### config.mk
export PLATFORM = asap7
export DESIGN_NAME = i2c_rx_deserializer
export DESIGN_NICKNAME = d
export VERILOG_FILES = /design/src/rtl/i2c_rx_deserializer.sv
export SDC_FILE = /design/constraint.sdc
export NUM_CORES = 1
export LEC_CHECK = 0
export BUFFER_PORTS_ARGS = -buffer_cell BUFx2_ASAP7_75t_R
export CORE_MARGIN = 1
export CORE_UTILIZATION = 52
export CORNER = TC
export DETAILED_ROUTE_END_ITERATION = 6
export PLACE_DENSITY = 0.81
export SYNTH_ARGS = -nofsm -noshare
export SYNTH_HDL_FRONTEND = slang
export SYNTH_SLANG_ARGS = --single-unit
export TNS_END_PERCENT = 30
### constraint.sdc
# times in ps, capacitances in fF
create_clock -name clk_i -period 240 [get_ports clk_i]
set_clock_uncertainty 5 [all_clocks]
set_input_delay 24 -clock clk_i [delete_from_list [all_inputs] [get_ports clk_i]]
set_output_delay 24 -clock clk_i [all_outputs]
set_load 1 [all_outputs]
### src/rtl/i2c_rx_deserializer.sv
// i2c_rx_deserializer: oversampled I2C byte receiver that pushes bytes into the RX FIFO and drives ACK/NACK.
module i2c_rx_deserializer #(
  parameter int DATASIZE    = 8,
  parameter bit ALMOST_NACK = 1'b1
) (
  input  logic                clk_i,
  input  logic                rst_ni,
  input  logic                scl_i,
  input  logic                sda_i,
  input  logic                rx_en_i,
  input  logic                last_byte_i,
  input  logic                clr_ovf_i,
  input  logic                wfull_i,
  input  logic                w_almost_full_i,
  output logic [DATASIZE-1:0] wdata_o,
  output logic                winc_o,
  output logic                sda_drive_o,
  output logic                byte_done_o,
  output logic                nack_o,
  output logic                overflow_o,
  output logic                busy_o
);
  localparam int CW = $clog2(DATASIZE + 1);
  typedef enum logic [2:0] {IDLE, SHIFT, PUSH, ACK_SETUP, ACK_HOLD} state_t;
  state_t state;
  logic [1:0] scl_sync, sda_sync;
  logic scl_d, sda_d, scl_s, sda_s;
  logic scl_rise, scl_fall, start_det, stop_det, abort;
  logic [DATASIZE-1:0] shreg;
  logic [CW-1:0] bit_cnt;
  logic ack;
  assign scl_s     = scl_sync[1];
  assign sda_s     = sda_sync[1];
  assign scl_rise  = scl_s & ~scl_d;
  assign scl_fall  = ~scl_s & scl_d;
  assign start_det = scl_s & sda_d & ~sda_s;
  assign stop_det  = scl_s & ~sda_d & sda_s;
  assign abort     = (state != IDLE) & (start_det | stop_det);
  // synchronisers reset high so an idle bus produces no spurious edges
  always_ff @(posedge clk_i or negedge rst_ni) begin
    if (!rst_ni) begin
      scl_sync <= 2'b11;
      sda_sync <= 2'b11;
      scl_d    <= 1'b1;
      sda_d    <= 1'b1;
    end else begin
      scl_sync <= {scl_sync[0], scl_i};
      sda_sync <= {sda_sync[0], sda_i};
      scl_d    <= scl_s;
      sda_d    <= sda_s;
    end
  end
  always_ff @(posedge clk_i or negedge rst_ni) begin
    if (!rst_ni) overflow_o <= 1'b0;
    else overflow_o <= (state == PUSH & ~abort & wfull_i) | (overflow_o & ~clr_ovf_i);
  end
  always_ff @(posedge clk_i or negedge rst_ni) begin
    if (!rst_ni) begin
      state       <= IDLE;
      shreg       <= '0;
      bit_cnt     <= '0;
      ack         <= 1'b0;
      wdata_o     <= '0;
      winc_o      <= 1'b0;
      sda_drive_o <= 1'b0;
      byte_done_o <= 1'b0;
      nack_o      <= 1'b0;
      busy_o      <= 1'b0;
    end else begin
      winc_o      <= 1'b0;
      byte_done_o <= 1'b0;
      nack_o      <= 1'b0;
      if (abort) begin
        state       <= IDLE;
        bit_cnt     <= '0;
        sda_drive_o <= 1'b0;
        busy_o      <= 1'b0;
      end else begin
        case (state)
          IDLE: if (rx_en_i) begin
            state   <= SHIFT;
            bit_cnt <= '0;
            busy_o  <= 1'b1;
          end
          SHIFT: if (scl_rise) begin
            shreg   <= {shreg[DATASIZE-2:0], sda_s};
            bit_cnt <= bit_cnt + 1'b1;
            if (bit_cnt == CW'(DATASIZE - 1)) state <= PUSH;
          end
          PUSH: begin
            winc_o      <= ~wfull_i;
            wdata_o     <= wfull_i ? wdata_o : shreg;
            byte_done_o <= 1'b1;
            ack         <= ~last_byte_i & ~wfull_i & ~(ALMOST_NACK & w_almost_full_i);
            state       <= ACK_SETUP;
          end
          ACK_SETUP: if (scl_fall) begin
            sda_drive_o <= ack;
            state       <= ACK_HOLD;
          end
          ACK_HOLD: if (scl_fall) begin
            sda_drive_o <= 1'b0;
            nack_o      <= ~ack;
            bit_cnt     <= '0;
            state       <= (rx_en_i & ack) ? SHIFT : IDLE;
            busy_o      <= rx_en_i & ack;
          end
          default: state <= IDLE;
        endcase
      end
    end
  end
endmodule

==> results.toml <==
[synthesis]
yosys-top-cells-count = "DFFASRHQNx1 (36), INVx1 (29), OA21x2 (13)"
synthArstFlopShare_pct = 100
synth_comb_area_leader = "compound AO/OA/AOI/OAI gates"
yosysMostFrequentCell = "DFFASRHQNx1"
syn-cell-area_um2 = 25.3
synth_top_cell_by_area = "DFFASRHQNx1"
synthTopCellsByArea = "DFFASRHQNx1 (54%), OA21x2 (5.3%), INVx1 (5.0%), AOI21x1 (4.6%), NAND2x1 (4.2%)"
ys.flop_type = "DFFASRHQNx1"
synth.avg_cell_area_um2 = 0.156
synthCells = 162
synth_seq_cells = 36
yosys_warnings = 1
ys_seq_area_share_pct = 54.0
synth_top_area_share_pct = 54.0
synth_compound_area_share_pct = 19.1
synth-simple-area-share_pct = 17.6
synth_cell_types = 28
synth_adder_area_share_pct = 0
synth_xor_xnor_area_share_pct = 0.693

[worst_setup_path]
crit_type = "flip-flop to flip-flop"
cp.required_ps = 273
r2r_start = "state[0]$_DFFE_PN0P_"
cp-end-kind = "flip-flop"
startpoint_type = "flip-flop"
arrival_ps = 283
crit_start = "state[0]$_DFFE_PN0P_"
r2r_cells = 6
critPathMaxFanout = 8

[drt]
drt-m2-wl_um = 158
viasPerCell = 5.72
detail_route.wl_per_cell_um = 1.48
vias = 1841
wl_m3_um = 244
routed_wl_um = 476
first_iter_violations = 67
ant_nets = 0
drcViolationCount = 0
top_layer = "M5"
m4_length_um = 58
firstDrtPassIters = 2

[global_route]
gr-usage-all-layers_pct = 7.70
grt_overflow = 0
grt_pass1_wl_um = 757
first_global_vias = 1685
grt_max_degree = 18

[floorplanning]
die_area_um2 = 80.4
start_util_pct = 54.1
num_io_pins = 23
die_y_um = 8.97
fp.coreArea_um2 = 46.7
rows = 25
die_x_um = 8.97

[sta]
timing.fmax_mhz = 4000
worst_pin_slew_ps = 79.5
finalMaxSlewViolations = 0
timing.setup.tns_ps = -88.8
hold_viol = 0
relSlewSlack_pct = 75.1
rsz0062_at_grt = "true"
finalWorstSetupSlack_ps = -9.90
period_minus_slack_ps = 250
layout_worst_path_cycle_share_pct = 104
setup-violations-final = 13

[final_layout]
drive_above_1_share_pct = 45.6
fin_util_pct = 75.0
fin_nets = 280
layout.cells.non_filler = 322
fillers = 230
diodes = 0
synthToLayoutAreaGrowth_pct = 38.6

[power_and_ir_drop]
total_power_uw = 470
peakVddDrop_uv = 3670
leakagePower_nw = 29.4
p_per_area_mw_per_mm2 = 13400

[clock_network]
clk_latency_ps = 54
clock_sinks = 36
ctsRootBufferMaster = "BUFx2"
cts_tree = "done"
cts.clk_slew.worst_paths_ps = 37
cts_inserted_buffers = 5
clockBufferDepth = 2
htree_levels = 2

[place]
port_buffers = 22
gp_congestion = 0.489
placed_cells = 285
dp_hpwl_um = 310
post-place-ws_ps = -6.43

[hold_path]
hold_class = "primary input to asynchronous set/reset pin"

[run_status]
failed_checks = "setup timing"
status = "finished with violations"

[run]
drv_cap = 0
-- through the flow --
stage	hold WS (ps)	instance area, um2
CTS	1.69	34.2
finish	7.07	35.0
detailed placement	24.5	31.1
global route	4.50	35.0
floorplan	-7.67	26.8
global placement	24.4	31.1
-- state kept, by name (all words and copies together), names as in the netlist, 2 cells and up --
name / flops
wdata_o: 8
bit_cnt: 4
scl_sync: 2
state: 3
sda_sync: 2
shreg: 8
-- repair_timing --
action | in CTS | in global routing
gates resized for setup | 7 | 9
endpoints found under the hold margin | 28 | 1
endpoints found under the setup margin | 17 | 23
cloned | 1 | 1
pin swaps | 5 | 5
setup buffers | 7 | 2
hold buffers | 17 | 1
-- final cells by class --
cell class              count  area [um2]  share of cell area (%)
clock buffers               7       0.773                    2.21
multi-input cells          89        9.93                    28.4
tie cells                  36        1.57                    4.50
inverters                  30        1.36                    3.88
clock inverters             1       0.102                   0.292
well taps                  50        1.46                    4.17
repair buffers             73        6.15                    17.6
flip-flops and latches     36        13.6                    39.0
-- cells by family (layout without fill, tap and decap cells) --
family,count (synthesis),count (layout)
simple gates,46,46
flops,36,36
buf+inv,36,111
compound gates,42,42
other cells,1,36
xor+xnor,1,1
-- cells in the final DEF (no fill, tap or decap), types with 2 or more instances in the layout --
cell / instances
NAND2x2: 3
INVx2: 3
AND3x4: 2
OR2x2: 2
AOI211x1: 2
OR4x1: 2
AO21x1: 6
AO21x2: 2
BUFx2: 45
OAI22x1: 2
AOI21x1: 10
AND2x2: 10
OR3x1: 5
AND3x1: 5
BUFx6f: 3
OA211x2: 2
AND2x4: 2
BUFx3: 29
OA21x2: 13
TIEHIx1: 36
NAND2x1: 9
INVx1: 27
DFFASRHQNx1: 36
BUFx10: 2
AND4x1: 2
AO32x1: 2
-- report_power, final --
group / switching [mW] / internal [mW] / leakage, nW / total, mW
combinational: 0.0720 / 0.0791 / 22.5 / 0.151
clock: 0.0626 / 0.0586 / 1.08 / 0.121
sequential: 0.0303 / 0.167 / 5.84 / 0.197
total: 0.165 / 0.305 / 29.4 / 0.470
-- worst paths after layout --
check / endpoint / slack [ps]
max in group asynchronous: byte_done_o$_DFF_PN0_ / 147
worst min register to register: sda_sync[1]$_DFF_PN1_ / 41
worst min-delay path: scl_d$_DFF_PN1_ / 7
min in group clk_i: sda_sync[0]$_DFF_PN1_ / 12
worst max-delay path: wdata_o[3]$_DFFE_PN0P_ / -10
worst max register to register: wdata_o[3]$_DFFE_PN0P_ / -10
-- worst max-delay path, stage by stage (launching register included) --
cell and delay (ps):
DFFASRHQNx1 83, BUFx3 33, AND3x2 22, AND3x4 29, BUFx12f 23, NAND2x1 11
OA21x2 24
-- routing by layer --
metal  GRT usage [%]  up-vias
M1                 -      707
M2              16.6      994
M3              14.9      122
M4              3.62       18
M5              2.69        0
M6                 0        0
M7                 0        -
No activity file was read; power rests on OpenSTA's default activity.
